File: config.mk
export PLATFORM = ihp-sg13g2
export DESIGN_NAME = mult_div_unit_flat
export DESIGN_NICKNAME = d
export VERILOG_FILES = /design/src/rtl/mult_div_unit_if.sv /design/src/rtl/mult_div_unit.sv /design/src/flat_wrapper.sv
export SDC_FILE = /design/constraint.sdc
export NUM_CORES = 1
export LEC_CHECK = 0
export BUFFER_PORTS_ARGS = -buffer_cell sg13g2_buf_2
export CORE_MARGIN = 20
export CORE_UTILIZATION = 35
export CTS_BUF_LIST = sg13g2_buf_4
export DETAILED_ROUTE_END_ITERATION = 8
export SYNTH_ARGS = -nofsm -noshare
export SYNTH_HDL_FRONTEND = slang
export SYNTH_SLANG_ARGS = --single-unit
File: constraint.sdc
create_clock -name clk -period 2.4 [get_ports clk]
set_input_delay 0.12 -clock clk [delete_from_list [all_inputs] [get_ports clk]]
set_output_delay 0.12 -clock clk [all_outputs]
set_load 0.05 [all_outputs]
File: src/rtl/mult_div_unit_if.sv
// Bus between the control unit and the multiply/divide unit.
// The master drives the operation request and MTHI/MTLO data; the slave returns HI/LO and status.
interface mult_div_unit_if #(
  parameter int unsigned WIDTH = 32
);
  logic             start;
  logic [1:0]       op;
  logic [WIDTH-1:0] srca;
  logic [WIDTH-1:0] srcb;
  logic             hiwrite;
  logic             lowrite;
  logic             busy;
  logic             done;
  logic [WIDTH-1:0] hi;
  logic [WIDTH-1:0] lo;

  modport master (
    output start, op, srca, srcb, hiwrite, lowrite,
    input  busy, done, hi, lo
  );

  modport slave (
    input  start, op, srca, srcb, hiwrite, lowrite,
    output busy, done, hi, lo
  );
endinterface

File: src/rtl/mult_div_unit.sv
// Iterative MULT/MULTU/DIV/DIVU unit owning the HI/LO registers.
// It runs on operand magnitudes over WIDTH cycles, then applies sign correction in FIX.
module mult_div_unit #(
  parameter int unsigned WIDTH = 32
) (
  input  logic           clk,
  input  logic           reset,
  mult_div_unit_if.slave bus
);
  localparam int unsigned CW = (WIDTH > 1) ? $clog2(WIDTH) : 1;
  localparam int unsigned AW = 2 * WIDTH + 1;

  typedef enum logic [1:0] {S_IDLE, S_RUN, S_FIX} state_t;

  state_t             r_state;
  state_t             w_next;
  logic [CW-1:0]      r_cnt;
  logic               r_busy;
  logic               r_done;
  logic [WIDTH-1:0]   r_hi;
  logic [WIDTH-1:0]   r_lo;
  logic [AW-1:0]      r_acc;
  logic [WIDTH-1:0]   r_b;
  logic               r_is_div;
  logic               r_neg_q;
  logic               r_neg_r;
  logic               r_dz;

  logic               w_signed;
  logic               w_a_neg;
  logic               w_b_neg;
  logic [WIDTH-1:0]   w_mag_a;
  logic [WIDTH-1:0]   w_mag_b;
  logic [WIDTH:0]     w_sum;
  logic [WIDTH:0]     w_shift;
  logic [WIDTH:0]     w_diff;
  logic               w_qbit;
  logic [AW-1:0]      w_mul_next;
  logic [AW-1:0]      w_div_next;
  logic [2*WIDTH-1:0] w_prod;
  logic [2*WIDTH-1:0] w_prod_fix;
  logic [WIDTH-1:0]   w_quo_fix;
  logic [WIDTH-1:0]   w_rem_fix;

  // Operand magnitudes captured at launch; op[0]=1 selects the unsigned variants.
  assign w_signed = ~bus.op[0];
  assign w_a_neg  = w_signed & bus.srca[WIDTH-1];
  assign w_b_neg  = w_signed & bus.srcb[WIDTH-1];
  assign w_mag_a  = w_a_neg ? (-bus.srca) : bus.srca;
  assign w_mag_b  = w_b_neg ? (-bus.srcb) : bus.srcb;

  // Shift-add step: the multiplier drains out of the low half as the product fills in.
  assign w_sum      = r_acc[2*WIDTH:WIDTH] + (r_acc[0] ? {1'b0, r_b} : {(WIDTH+1){1'b0}});
  assign w_mul_next = {1'b0, w_sum, r_acc[WIDTH-1:1]};

  // Restoring divide step: partial remainder in the top WIDTH+1 bits, quotient shifts in below.
  assign w_shift    = {r_acc[2*WIDTH-1:WIDTH], r_acc[WIDTH-1]};
  assign w_qbit     = (w_shift >= {1'b0, r_b});
  assign w_diff     = w_shift - {1'b0, r_b};
  assign w_div_next = {(w_qbit ? w_diff : w_shift), r_acc[WIDTH-2:0], w_qbit};

  // Sign correction; a zero divisor leaves the dividend as remainder, so only LO needs forcing.
  assign w_prod     = r_acc[2*WIDTH-1:0];
  assign w_prod_fix = r_neg_q ? (-w_prod) : w_prod;
  assign w_quo_fix  = r_dz ? {WIDTH{1'b1}} :
                      (r_neg_q ? (-r_acc[WIDTH-1:0]) : r_acc[WIDTH-1:0]);
  assign w_rem_fix  = r_neg_r ? (-r_acc[2*WIDTH-1:WIDTH]) : r_acc[2*WIDTH-1:WIDTH];

  always_ff @(posedge clk) begin
    if (!reset) r_state <= S_IDLE;
    else        r_state <= w_next;
  end

  always_comb begin
    w_next = r_state;
    case (r_state)
      S_IDLE:  if (bus.start) w_next = S_RUN;
      S_RUN:   if (r_cnt == CW'(WIDTH - 1)) w_next = S_FIX;
      S_FIX:   w_next = S_IDLE;
      default: w_next = S_IDLE;
    endcase
  end

  // Datapath, status flags and the architectural HI/LO registers.
  always_ff @(posedge clk) begin
    if (!reset) begin
      r_cnt    <= '0;
      r_busy   <= 1'b0;
      r_done   <= 1'b0;
      r_hi     <= '0;
      r_lo     <= '0;
      r_acc    <= '0;
      r_b      <= '0;
      r_is_div <= 1'b0;
      r_neg_q  <= 1'b0;
      r_neg_r  <= 1'b0;
      r_dz     <= 1'b0;
    end else begin
      r_busy <= (w_next != S_IDLE);
      r_done <= (r_state == S_FIX);
      case (r_state)
        S_IDLE: begin
          if (bus.start) begin
            r_cnt    <= '0;
            r_acc    <= {{(WIDTH+1){1'b0}}, w_mag_a};
            r_b      <= w_mag_b;
            r_is_div <= bus.op[1];
            r_neg_q  <= w_a_neg ^ w_b_neg;
            r_neg_r  <= w_a_neg;
            r_dz     <= (bus.srcb == '0);
          end else begin
            if (bus.hiwrite) r_hi <= bus.srca;
            if (bus.lowrite) r_lo <= bus.srca;
          end
        end
        S_RUN: begin
          r_cnt <= r_cnt + CW'(1);
          r_acc <= r_is_div ? w_div_next : w_mul_next;
        end
        S_FIX: begin
          if (r_is_div) begin
            r_hi <= w_rem_fix;
            r_lo <= w_quo_fix;
          end else begin
            r_hi <= w_prod_fix[2*WIDTH-1:WIDTH];
            r_lo <= w_prod_fix[WIDTH-1:0];
          end
        end
        default: ;
      endcase
    end
  end

  assign bus.busy = r_busy;
  assign bus.done = r_done;
  assign bus.hi   = r_hi;
  assign bus.lo   = r_lo;
endmodule
File: src/flat_wrapper.sv
// flat-port wrapper written by rule: the top's interface ports become plain ports
module mult_div_unit_flat 
#(
  parameter int unsigned WIDTH = 32
)
  (clk, reset, bus_start, bus_op, bus_srca, bus_srcb, bus_hiwrite, bus_lowrite, bus_busy, bus_done, bus_hi, bus_lo);
  mult_div_unit_if #(.WIDTH(WIDTH)) bus_i ();
  input  logic clk;
  input  logic reset;
  input wire logic [$bits(bus_i.start)-1:0] bus_start;
  input wire logic [$bits(bus_i.op)-1:0] bus_op;
  input wire logic [$bits(bus_i.srca)-1:0] bus_srca;
  input wire logic [$bits(bus_i.srcb)-1:0] bus_srcb;
  input wire logic [$bits(bus_i.hiwrite)-1:0] bus_hiwrite;
  input wire logic [$bits(bus_i.lowrite)-1:0] bus_lowrite;
  output wire logic [$bits(bus_i.busy)-1:0] bus_busy;
  output wire logic [$bits(bus_i.done)-1:0] bus_done;
  output wire logic [$bits(bus_i.hi)-1:0] bus_hi;
  output wire logic [$bits(bus_i.lo)-1:0] bus_lo;
  assign bus_i.start = bus_start;
  assign bus_i.op = bus_op;
  assign bus_i.srca = bus_srca;
  assign bus_i.srcb = bus_srcb;
  assign bus_i.hiwrite = bus_hiwrite;
  assign bus_i.lowrite = bus_lowrite;
  assign bus_busy = bus_i.busy;
  assign bus_done = bus_i.done;
  assign bus_hi = bus_i.hi;
  assign bus_lo = bus_i.lo;
  mult_div_unit #(.WIDTH(WIDTH)) u_core (.clk(clk), .reset(reset), .bus(bus_i));
endmodule
Yosys cells after proc, flatten, opt, wreduce, memory -nomap -nowiden --
Index checks and enable logic that the tools add are counted.
Word-level totals: bits of input ports 71, bits in registers 174
Cells by class: eq/ne operators 7, reductions and logical operators 9, $add $sub $neg 8, bitwise logic cells 4, multiplexer cells 24, order comparisons 1
Operators by type and width (number):
- 2-to-1 mux 32 bit | 12
- 2-to-1 mux 65 bit | 2
- one-hot mux 65 bit (2 select lines) | 1
- negation 32 bit | 4
- one-hot mux 32 bit (2 select lines) | 2
- 2-to-1 mux 64 bit | 1
- negation 64 bit | 1
- adder 33 bit | 1
- greater-or-equal comparator 33 x 32 -> 1 bit | 1
- 2-to-1 mux 33 bit | 1
- subtractor 33 x 32 -> 33 bit | 1
- zero test 32 bit | 1
- one-hot mux 5 bit (2 select lines) | 1
- != test 2 bit, second input constant | 4
- AND reduction 3 bit | 2
- nonzero test 2 bit | 3
- adder 5 x 1 -> 5 bit, second input constant | 1
- == test 5 bit, second input constant | 1
- 2-to-1 mux 5 bit | 1
- 2-to-1 mux 2 bit | 2
- one-hot mux 2 bit (2 select lines) | 1
- AND reduction 2 bit | 2
- bitwise AND 1 bit | 2
- == test 2 x 1 -> 1 bit, second input constant | 1
- 4 further kinds | 4

Longest topological paths before layout --
Gate-level depths: netlist (run 1).
depth after elaboration 5, depth in mapped cells 21, depth with buffers taken out 14

Worst setup path after synthesis (run 1) --
Ideal clock, no wire load.
path kind flip-flop to flip-flop, start register u_core.r_acc[1], end register u_core.r_hi[31], in the netlist u_core.bus.hi[31], period minus slack after synthesis 2.510 ns, library setup time 0.123 ns, path buffers 5, setup slack -0.110 ns, data arrival time 2.387 ns, stages on the path, launching flop included 20, path through dfrbpq_1 > buf_16 > nor4_2 > nand4_1 > nor4_2 > nand4_1 > nor4_2 > nand4_1 > buf_4 > o21ai_1 > buf_4 > nand3_1 > or2_1 > buf_4 > nor3_2 > buf_8 > nand3b_1 > o21ai_1 > xor2_1 > o21ai_1
On the way: cells in the longest elaborated chain, start to end 4
RTL lines:
- start: declaration | RTL line mult_div_unit.sv:22 | logic [AW-1:0] r_acc;
- start signal: assignment | RTL line mult_div_unit.sv:105 | r_acc <= {{(WIDTH+1){1'b0}}, w_mag_a};
- start signal: assignment | RTL line mult_div_unit.sv:118 | r_acc <= r_is_div ? w_div_next : w_mul_next;
- negation 64 bit | RTL line mult_div_unit.sv:64 | assign w_prod_fix = r_neg_q ? (-w_prod) : w_prod;
- 2-to-1 mux 64 bit | RTL line mult_div_unit.sv:64
- 2-to-1 mux 32 bit | RTL line mult_div_unit.sv:121 | if (r_is_div) begin
- one-hot mux 32 bit (2 select lines) | RTL line mult_div_unit.sv:101 | case (r_state)
- end signal: assignment | RTL line mult_div_unit.sv:112 | if (bus.hiwrite) r_hi <= bus.srca;
- end signal: assignment | RTL line mult_div_unit.sv:122 | r_hi <= w_rem_fix;
- end signal: assignment | RTL line mult_div_unit.sv:125 | r_hi <= w_prod_fix[2*WIDTH-1:WIDTH];
- end: declaration | RTL line mult_div_unit.sv:20 | logic [WIDTH-1:0] r_hi;
Every way passes these cells. A chain may end at the register's enable or synchronous reset.

Worst setup path after layout (run 1) --
start register u_core.r_b[2], end register u_core.r_acc[59]
On the way: cells in the longest elaborated chain, start to end 4, elaborated cells between the ends (all ways) 7, those cells by class add/sub (2); order compare (1); mux (4)
RTL lines:
- start: declaration | RTL line mult_div_unit.sv:23 | logic [WIDTH-1:0] r_b;
- start signal: assignment | RTL line mult_div_unit.sv:106 | r_b <= w_mag_b;
- 2-to-1 mux 32 bit, or another cell as far along | RTL line mult_div_unit.sv:53 | assign w_sum = r_acc[2*WIDTH:WIDTH] + (r_acc[0] ? {1'b0, r_b} : {(WIDTH+1){1'b0}});
- adder 33 bit / 2-to-1 mux 33 bit (equally long branches) | RTL line mult_div_unit.sv:53, mult_div_unit.sv:60
- 2-to-1 mux 65 bit (*) | RTL line mult_div_unit.sv:118
- one-hot mux 65 bit (2 select lines) (*) | RTL line mult_div_unit.sv:101
Every way passes the cells marked *; elsewhere a longest branch is shown, timed or not.

==> reports/results.ini, run 1 <==
[worst_setup_path]
worst-r2r-setup-slack_ns=-0.16
rr_startpoint=u_core.r_b[2]$_SDFFE_PN0P_
critPathCaptureType=register
crit_fanout=8
cp.required_ns=2.69
reg2reg_to=u_core.r_acc[59]$_SDFFE_PN0P_
reg2regPathDepth=18
start_kind=register
arrival_ns=2.85
path_class=register to register

[placement]
io_buffers=136
placed_cell_area_sq_um=31100
gp_congestion=0.551
dp_hpwl_um=59700

[route]
drc=0
via_per_inst=5.99
avgRoutedWirePerCell_um=26.1
ant_nets=0
vias=16900
routed_wl_um=73600
firstDrtPassIters=5
drt_iter0_drc=942

[grt]
grt_pass1_wl_um=112000
grt_pass1_vias=16600
antenna_found_initial=0
grt_use_total_pct=8.86
grt_max_degree=17
grt_overflow=0

[clocking]
cts_tree=built
tritoncts.num_buffers=49
htreeDepth=5
cts_buffer_depth=3
clock_latency_ns=0.42
clkTransAtPathRegs_ns=0.06
numClockSinks=174
root_buffer=buf_4

[hold_path]
hold_end=u_core.r_b[0]$_SDFFE_PN0P_
hold_depth=4
hp-start=bus_srcb[0]
hold_path.class=primary input to register

[timing]
skew_ns=0.0168
tns_ns=-2.42
final-hold-violation-count=0
maxSlewHeadroom_pct=77.7
setup_viol_count_final=44
hold-worst-slack_ns=0.0507
max_freq_mhz=390
drv_fanout=1
period_share_pct=107
fin_crit_ns=2.56
rsz0062_at_grt=true
fin_ws_ns=-0.161
slew_violations=0
tightest_slew_ns=0.558

[power]
pwr_density_cell_nw_per_um2=218
ir_worst_vdd_mv=8.47
p_sw_w=0.00188
netSwitchingFraction_pct=25.4
comb_power_share_pct=21.7
total_power_w=0.00741
p_leak_nw=2980
seq_power_share_pct=56.9
p_clk_share_pct=21.4
p_int_w=0.00552

[floorplanning]
dieArea_sq_um=105000
core_area_sq_um=79500
die_w_um=325
fp-row-count=74
taps=0
initial_utilization_pct=35.7
io_pins=137
die_h_um=325

[cells_and_area]
nets=2883
seq_area_sq_um=8540
fin_util_pct=42.7
fillers=5078
area_growth_pct=19.7
fin_area_sq_um=33900
diodes=0
final_layout_size_suffix_gt1_share_pct=12.4
multi_input_area_sq_um=17300

[synthesis]
syn_inst=2282
synth_common_cells=buf_1, nor2_1, o21ai_1, nand2_1, a21oi_1
synth_area_leaders=dfrbpq_1, xnor2_1, o21ai_1, buf_1, nor2_1
post_synth.cell_area_avg_sq_um=12.4
ys_seq_elements=174
ys_types=37
ys_warn_count=1
synth_top_area_share_pct=30.1
synth.most_common_cell=buf_1
seq_area_frac_synth_pct=30.1
synth_ff_type=dfrbpq_1
synth_area_leader_cell=dfrbpq_1
syn_area_sq_um=28400

[status]
status=complete, but fails checks
violations=fanout limit, setup timing

[job]
max_cap_viol_count=0

-- layer usage --
layer	wire length, um	track usage [%]	vias up	part of all wire, %
Metal5	39	0	-	0.053
Metal4	2740	0.193	6	3.7
Metal3	35100	15.3	511	48
Metal2	35700	20.4	7756	49
Metal1	-	-	8632	-
-- stage by stage --
step | worst slack [ns] | instances
after floorplan | -0.0555 | 2455
after global placement | -0.0756 | 2645
after detailed placement | -0.114 | 2645
after global routing | -0.323 | 2824
final | -0.161 | 2824
after CTS | -0.0728 | 2783
-- placed cells by master, fill, tap and decap left out, types with 4 or more instances in the layout --
master           n
a21oi_2         23
dfrbpq_2         9
buf_2          172
inv_2            4
nor2b_1         51
nor4_1           5
a21o_1          24
inv_1           88
nand3b_1         8
nor2_2          34
nor4_2          15
o21ai_1        237
tiehi          174
or4_1           10
nand2_2         11
nor2_1         224
a21oi_1        171
or3_1            9
nor3_2           9
nor3_1          62
buf_1          372
nand3_1         57
and3_1           9
or2_1           26
and2_1          41
dfrbpq_1       165
a22oi_1        108
nand2b_1        69
xnor2_1        169
buf_4           58
xor2_1          66
nand4_1         17
dlygate4sd3_1   57
buf_8            6
and4_1           5
mux2_1           6
nand2_1        206
a221oi_1        37
-- cells by family after synthesis --
| kind of cell | Yosys count | synth area share [%] |
|---|---|---|
| and+or+nand+nor | 875 | 26.2 |
| AOI/OAI and AO/OA | 600 | 20.9 |
| muxes | 6 | 0.384 |
| DFF | 174 | 30.1 |
| buffers and inverters | 391 | 10.4 |
| xor gates and xnor gates | 235 | 12.0 |
| other | 1 | 0.0256 |
-- flip-flops by register name (all words and copies together) (netlist names) --
name / count
u_core.r_is_div: 1
u_core.bus.hi: 32
u_core.r_acc: 65
u_core.bus.done: 1
u_core.r_cnt: 5
u_core.r_b: 32
u_core.r_neg_r: 1
u_core.r_state: 2
u_core.bus.lo: 32
u_core.bus.busy: 1
u_core.r_neg_q: 1
u_core.r_dz: 1
-- power groups by stage --
stage	Clock, W	Sequential, W	Combinational, W
finish	0.00159	0.00421	0.00161
global route	0.00173	0.00422	0.00176
CTS	0.00160	0.00421	0.00150
detailed placement	0	0.00426	0.00141
global placement	0	0.00426	0.00139
floorplan	0	0.00426	0.00103
-- worst max-delay path by stage --
| stage | to | slack, ns | startpoint | cells after the start |
|---|---|---|---|---|
| after floorplan | u_core.bus.hi[31]$_SDFFE_PN0P_ | -0.06 | u_core.r_acc[1]$_SDFFE_PN0P_ | 19 |
| after global placement | u_core.r_acc[57]$_SDFFE_PN0P_ | -0.08 | u_core.r_acc[0]$_SDFFE_PN0P_ | 17 |
| after detailed placement | u_core.r_acc[63]$_SDFFE_PN0P_ | -0.11 | u_core.r_acc[0]$_SDFFE_PN0P_ | 17 |
| after CTS | u_core.bus.hi[31]$_SDFFE_PN0P_ | -0.07 | u_core.r_acc[0]$_SDFFE_PN0P_ | 15 |
| after global routing | u_core.r_acc[59]$_SDFFE_PN0P_ | -0.32 | u_core.r_b[2]$_SDFFE_PN0P_ | 18 |
| final | u_core.r_acc[59]$_SDFFE_PN0P_ | -0.16 | u_core.r_b[2]$_SDFFE_PN0P_ | 18 |
-- final cells by class --
cell class              instances  share of cell area, %
tie cells                     174                   3.72
flip-flops and latches        174                   25.2
inverters                      78                   1.27
clock inverters                14                  0.225
multi-input cells            1716                   51.0
clock buffers                  49                   2.10
repair buffers                619                   16.5
-- repair_timing --
item,in CTS,in global routing
hold buffers,56,2
setup buffers,20,54
endpoints found under the setup margin,43,70
endpoints found under the hold margin,72,2
pin swaps,19,94
resized for setup,23,116
-- worst max-delay path, cell delays in order (launching register included) --
cell,delay (ns)
dfrbpq_1,0.19
buf_2,0.09
nand2b_1,0.11
and2_1,0.10
a221oi_1,0.18
or2_1,0.16
a21oi_2,0.07
o21ai_1,0.05
buf_2,0.11
nand4_1,0.18
a21o_1,0.18
a221oi_1,0.24
buf_2,0.14
nor4_2,0.06
buf_8,0.12
buf_1,0.08
nand3b_1,0.15
xnor2_1,0.13
o21ai_1,0.10
(Power assumes the default switching activity.)
==> run 2: changes to the inputs <==
--- a/config.mk
+++ b/config.mk
@@ -6,9 +6,9 @@
 export NUM_CORES = 1
 export LEC_CHECK = 0
 export BUFFER_PORTS_ARGS = -buffer_cell sg13g2_buf_2
+export CAP_MARGIN = 20
 export CORE_MARGIN = 20
 export CORE_UTILIZATION = 35
-export CTS_BUF_LIST = sg13g2_buf_4
 export DETAILED_ROUTE_END_ITERATION = 8
 export SYNTH_ARGS = -nofsm -noshare
 export SYNTH_HDL_FRONTEND = slang
==> run 2 against run 1 <==
Against the previous run: the run still ends with fanout limit, setup timing unresolved; sequential cell count did not move; sequential share of layout area fell by 0.49 points; core utilization rose by 0.84 points; via count fell by 0.94%; critical path type unchanged; largest power group unchanged; highest routed layer unchanged.
==> reports/results.ini, run 2 (synthesis results as in run 1) <==
[clocking]
root_buffer=buf_16
htreeDepth=5
cts_buffer_depth=3
clkTransAtPathRegs_ns=0.02
numClockSinks=174
clock_latency_ns=0.30
tritoncts.num_buffers=49
cts_tree=built

[route]
drc=0
vias=16700
via_per_inst=6.04
avgRoutedWirePerCell_um=26.6
routed_wl_um=73900
firstDrtPassIters=5
drt_iter0_drc=1014
ant_nets=0

[grt]
grt.busiest_layer=Metal2
grt_use_metal4_pct=0.0201
grt_pass1_vias=16300
antenna_found_initial=0
metal2_usage_pct=20.6
grt_max_degree=17
grt_overflow=0
metal3_usage_pct=15.3
grt_pass1_wl_um=112000
grt_use_total_pct=8.86

[cells_and_area]
area_growth_pct=22.0
final_cell_mix=buf_1, o21ai_1, nor2_1, nand2_1
largest_reg_flops=65
final_layout_size_suffix_gt1_share_pct=12.4
regMostFlops=u_core.r_acc
diodes=0
mostFrequentLayoutCell=buf_1
fin_util_pct=43.5
fin_area_sq_um=34600
nets=2832

[floorplanning]
initial_utilization_pct=35.7
io_pins=137
fp-row-count=74
die_h_um=325
taps=0
core_area_sq_um=79500
dieArea_sq_um=105000
die_w_um=325

[power]
pwr_density_cell_nw_per_um2=289
seq_power_share_pct=42.4
comb_power_share_pct=15.7
p_clk_share_pct=42.0
p_leak_nw=2970
p_int_w=0.00772
netSwitchingFraction_pct=22.9
total_power_w=0.0100
p_sw_w=0.00229
ir_worst_vdd_mv=9.93

[hold_path]
hold_path.class=primary input to register

[job]
max_cap_viol_count=0

[timing]
hold-worst-slack_ns=0.0715
maxSlewHeadroom_pct=79.0
slew_violations=0
drv_fanout=1
final-hold-violation-count=0
setup_viol_count_final=40
fin_ws_ns=-0.168
skew_ns=0.00589
period_share_pct=107
max_freq_mhz=389
tns_ns=-3.31
rsz0062_at_grt=true
tightest_slew_ns=0.526
fin_crit_ns=2.57

[worst_setup_path]
critPathCaptureType=register
start_kind=register
path_class=register to register
arrival_ns=2.72
crit_fanout=8
cp.required_ns=2.55

[placement]
gp_congestion=0.551
placed_cell_area_sq_um=31100
io_buffers=136
dp_hpwl_um=59700

[status]
violations=fanout limit, setup timing
status=complete, but fails checks

==> run 2: repair_timing <==
action | 4_1_cts | 5_1_grt
hold buffers | 1 | 0
gates resized for setup | 16 | 119
pin swaps | 11 | 94
setup buffers | 17 | 52
setup endpoints to repair | 34 | 65
endpoints found under the hold margin | 1 | 0
==> run 2: worst max-delay path: stages (launching register included) <==
cell      delay, ns
dfrbpq_1       0.18
buf_2          0.10
nand2b_1       0.09
and2_1         0.09
a221oi_1       0.18
or2_1          0.16
a21oi_2        0.07
o21ai_1        0.06
buf_2          0.12
nand4_1        0.17
a21o_1         0.18
a221oi_1       0.26
buf_2          0.15
nor4_2         0.06
buf_8          0.12
buf_1          0.07
nand3b_1       0.13
xnor2_1        0.13
o21ai_1        0.10
==> run 2: power groups by stage <==
| stage | registers (W) | clock network (W) | logic [W] |
|---|---|---|---|
| final | 0.00424 | 0.00420 | 0.00157 |
| after global routing | 0.00425 | 0.00435 | 0.00171 |
| after CTS | 0.00424 | 0.00421 | 0.00144 |
| after detailed placement | 0.00426 | 0 | 0.00141 |
| after global placement | 0.00426 | 0 | 0.00139 |
| after floorplan | 0.00426 | 0 | 0.00103 |
==> run 2: per-stage QoR <==
step / worst slack (ns) / instances
2_1_floorplan: -0.0555 / 2455
3_3_place_gp: -0.0756 / 2645
3_5_place_dp: -0.114 / 2645
4_1_cts: -0.0309 / 2725
5_1_grt: -0.368 / 2773
6_report: -0.168 / 2773
==> run 2: area by class of cell <==
cell class / count / area (sq um)
clock buffers: 49 / 2220
clock inverters: 14 / 76.2
fillers: 4988 / 44900
inverters: 78 / 432
multi-input cells: 1716 / 17300
flip-flops and latches: 174 / 8540
tie cells: 174 / 1260
repair buffers: 568 / 4780
==> run 2: layer usage <==
metal	up-vias	wire length [um]
Metal5	-	10
Metal4	4	3180
Metal3	579	35100
Metal2	7632	35600
Metal1	8531	-
==> run 2: path summary, 6_finish.rpt <==
check | startpoint | to | slack (ns) | depth (start not counted)
worst max-delay path | u_core.r_b[2]$_SDFFE_PN0P_ | u_core.r_acc[59]$_SDFFE_PN0P_ | -0.17 | 18
worst min-delay path | reset | u_core.r_state[1]$_SDFF_PN0_ | 0.07 | 3
worst max register to register | u_core.r_b[2]$_SDFFE_PN0P_ | u_core.r_acc[59]$_SDFFE_PN0P_ | -0.17 | 18
worst min register to register | u_core.r_acc[10]$_SDFFE_PN0P_ | u_core.r_acc[10]$_SDFFE_PN0P_ | 0.30 | 2
==> run 3: changes to the inputs <==
--- a/config.mk
+++ b/config.mk
@@ -10,6 +10,8 @@
 export CORE_MARGIN = 20
 export CORE_UTILIZATION = 35
 export DETAILED_ROUTE_END_ITERATION = 8
+export MAX_ROUTING_LAYER = Metal4
+export SETUP_SLACK_MARGIN = 0.5
 export SYNTH_ARGS = -nofsm -noshare
 export SYNTH_HDL_FRONTEND = slang
 export SYNTH_SLANG_ARGS = --single-unit
==> run 3 against run 2 <==
Against the previous run: clock power about the same; critical path type unchanged; first-iteration DRC count up 27%; combinational power up 14%; register-to-register slack lost 0.32 ns; via count is 7.7% higher; critical path depth increased by 10; clock skew up 0.0019 ns; the flow still finishes with violations (fanout limit, setup timing).
==> reports/results.ini, run 3 (synthesis results as in run 1) <==
[route]
vias=18000
ant_nets=0
firstDrtPassIters=4
drt_iter0_drc=1289
drc=0
via_per_inst=6.25
avgRoutedWirePerCell_um=27.9
routed_wl_um=80500

[worst_setup_path]
reg2regPathDepth=28
max_stage_delay_ns=0.19
critPathCaptureType=register
startpoint=u_core.r_acc[3]$_SDFFE_PN0P_
worst-path-buf-inv=20
slowest_stage=nor4_2
path_class=register to register
reg2reg_to=u_core.bus.lo[12]$_SDFFE_PN0P_
cp.required_ns=2.57
cp.depth=28
arrival_ns=3.06
worst-r2r-setup-slack_ns=-0.49
crit_family=buffers and inverters
crit_fanout=2
cpMostUsedCell=buf_1
start_kind=register
rr_startpoint=u_core.r_acc[3]$_SDFFE_PN0P_

[cells_and_area]
area_growth_pct=27.3
final_layout_size_suffix_gt1_share_pct=16.1
fin_area_sq_um=36100
diodes=0
finalNonFillerCells=2884
largest_reg_flops=65
nets=2943
regMostFlops=u_core.r_acc
mostFrequentLayoutCell=buf_1
fin_util_pct=45.4
final_cell_mix=buf_1, o21ai_1, buf_2, nor2_1, nand2_1

[grt]
grt_use_total_pct=13.1
grt_pass1_wl_um=120000
antenna_found_initial=0
grt_pass1_vias=17100
grt_overflow=0
grt_max_degree=17

[clocking]
root_buffer=buf_16
clkTransAtPathRegs_ns=0.03
cts_buffer_depth=3
clock_latency_ns=0.30
tritoncts.num_buffers=49
numClockSinks=174
cts_tree=built
htreeDepth=5

[hold_path]
hp-start=bus_op[1]
hold_path.class=primary input to register
hold_end=u_core.r_is_div$_SDFFE_PN0P_
hold_depth=3

[placement]
io_buffers=136
placed_cell_area_sq_um=31300
gp_congestion=0.680
dp.cells=2634
dp_hpwl_um=61400

[timing]
hold-worst-slack_ns=0.0372
skew_ns=0.00774
fin_crit_ns=2.89
slew_violations=0
rsz0062_at_grt=true
fin_ws_ns=-0.492
max_freq_mhz=346
tightest_slew_ns=0.580
final-hold-violation-count=0
period_share_pct=120
maxSlewHeadroom_pct=76.9
drv_fanout=1
setup_viol_count_final=62

[job]
max_cap_viol_count=0

[floorplanning]
die_w_um=325
dieArea_sq_um=105000
initial_utilization_pct=35.7
core_area_sq_um=79500
io_pins=137
fp-row-count=74
die_h_um=325
taps=0

[power]
pwr_density_cell_nw_per_um2=283
p_leak_nw=2930
ir_worst_vdd_mv=14.7

[status]
status=complete, but fails checks
violations=fanout limit, setup timing

[run 3: changes by cell type in the layout (fill, tap and decap cells not counted), moves of 14 or more]
cell / previous run / this run
nor2_2: 31 / 54
buf_2: 166 / 209
buf_8: 9 / 23
nor2_1: 227 / 204
nand2_1: 209 / 188
a21oi_2: 20 / 34
nand2_2: 8 / 29
a21oi_1: 174 / 160
buf_1: 377 / 434
[run 3: metrics by stage]
stage	setup WS, ns	total power (W)	setup TNS [ns]
final	-0.492	0.0102	-14.88
after global routing	-0.565	0.0105	-26.36
after CTS	-0.0305	0.0101	-0.0993
after detailed placement	-0.109	0.00572	-0.920
after global placement	-0.112	0.00569	-0.184
after floorplan	-0.0539	0.00534	-0.0539
[run 3: tightest hold or removal path, stage by stage]
cell     delay, ns
buf_2         0.08
nand2_1       0.04
a21oi_1       0.05
[run 3: per-layer routing]
layer   vias up  wire, um  track usage [%]
Metal5        -         0                -
Metal4        0      6560            0.638
Metal3      993     34100             14.6
Metal2     8265     39800             23.7
Metal1     8773         -                -
[run 3: repair_timing]
item                       CTS  global route
setup buffers              155            32
setup endpoints to repair   86           115
pin swaps                   75            92
hold buffers                 0             0
gates resized for setup     82           116
[run 3: where the power goes]
part	total, W	internal, W	switching [W]
Combinational	0.00179	0.000735	0.00105
Sequential	0.00425	0.00413	0.000115
Clock	0.00419	0.00298	0.00121
[run 3: worst max path at each step]
stage / slack (ns) / end
2_1_floorplan: -0.05 / u_core.bus.hi[31]$_SDFFE_PN0P_
3_3_place_gp: -0.11 / u_core.r_acc[31]$_SDFFE_PN0P_
3_5_place_dp: -0.11 / u_core.r_acc[31]$_SDFFE_PN0P_
4_1_cts: -0.03 / u_core.bus.hi[31]$_SDFFE_PN0P_
5_1_grt: -0.57 / u_core.bus.lo[12]$_SDFFE_PN0P_
6_report: -0.49 / u_core.bus.lo[12]$_SDFFE_PN0P_
[run 3: final cells by class]
| type | instances | area [sq um] |
|---|---|---|
| clock inverters | 14 | 76.2 |
| inverters | 78 | 428 |
| clock buffers | 49 | 2220 |
| flip-flops and latches | 174 | 8530 |
| fillers | 4821 | 43400 |
| multi-input cells | 1716 | 17600 |
| tie cells | 174 | 1260 |
| repair buffers | 679 | 5990 |
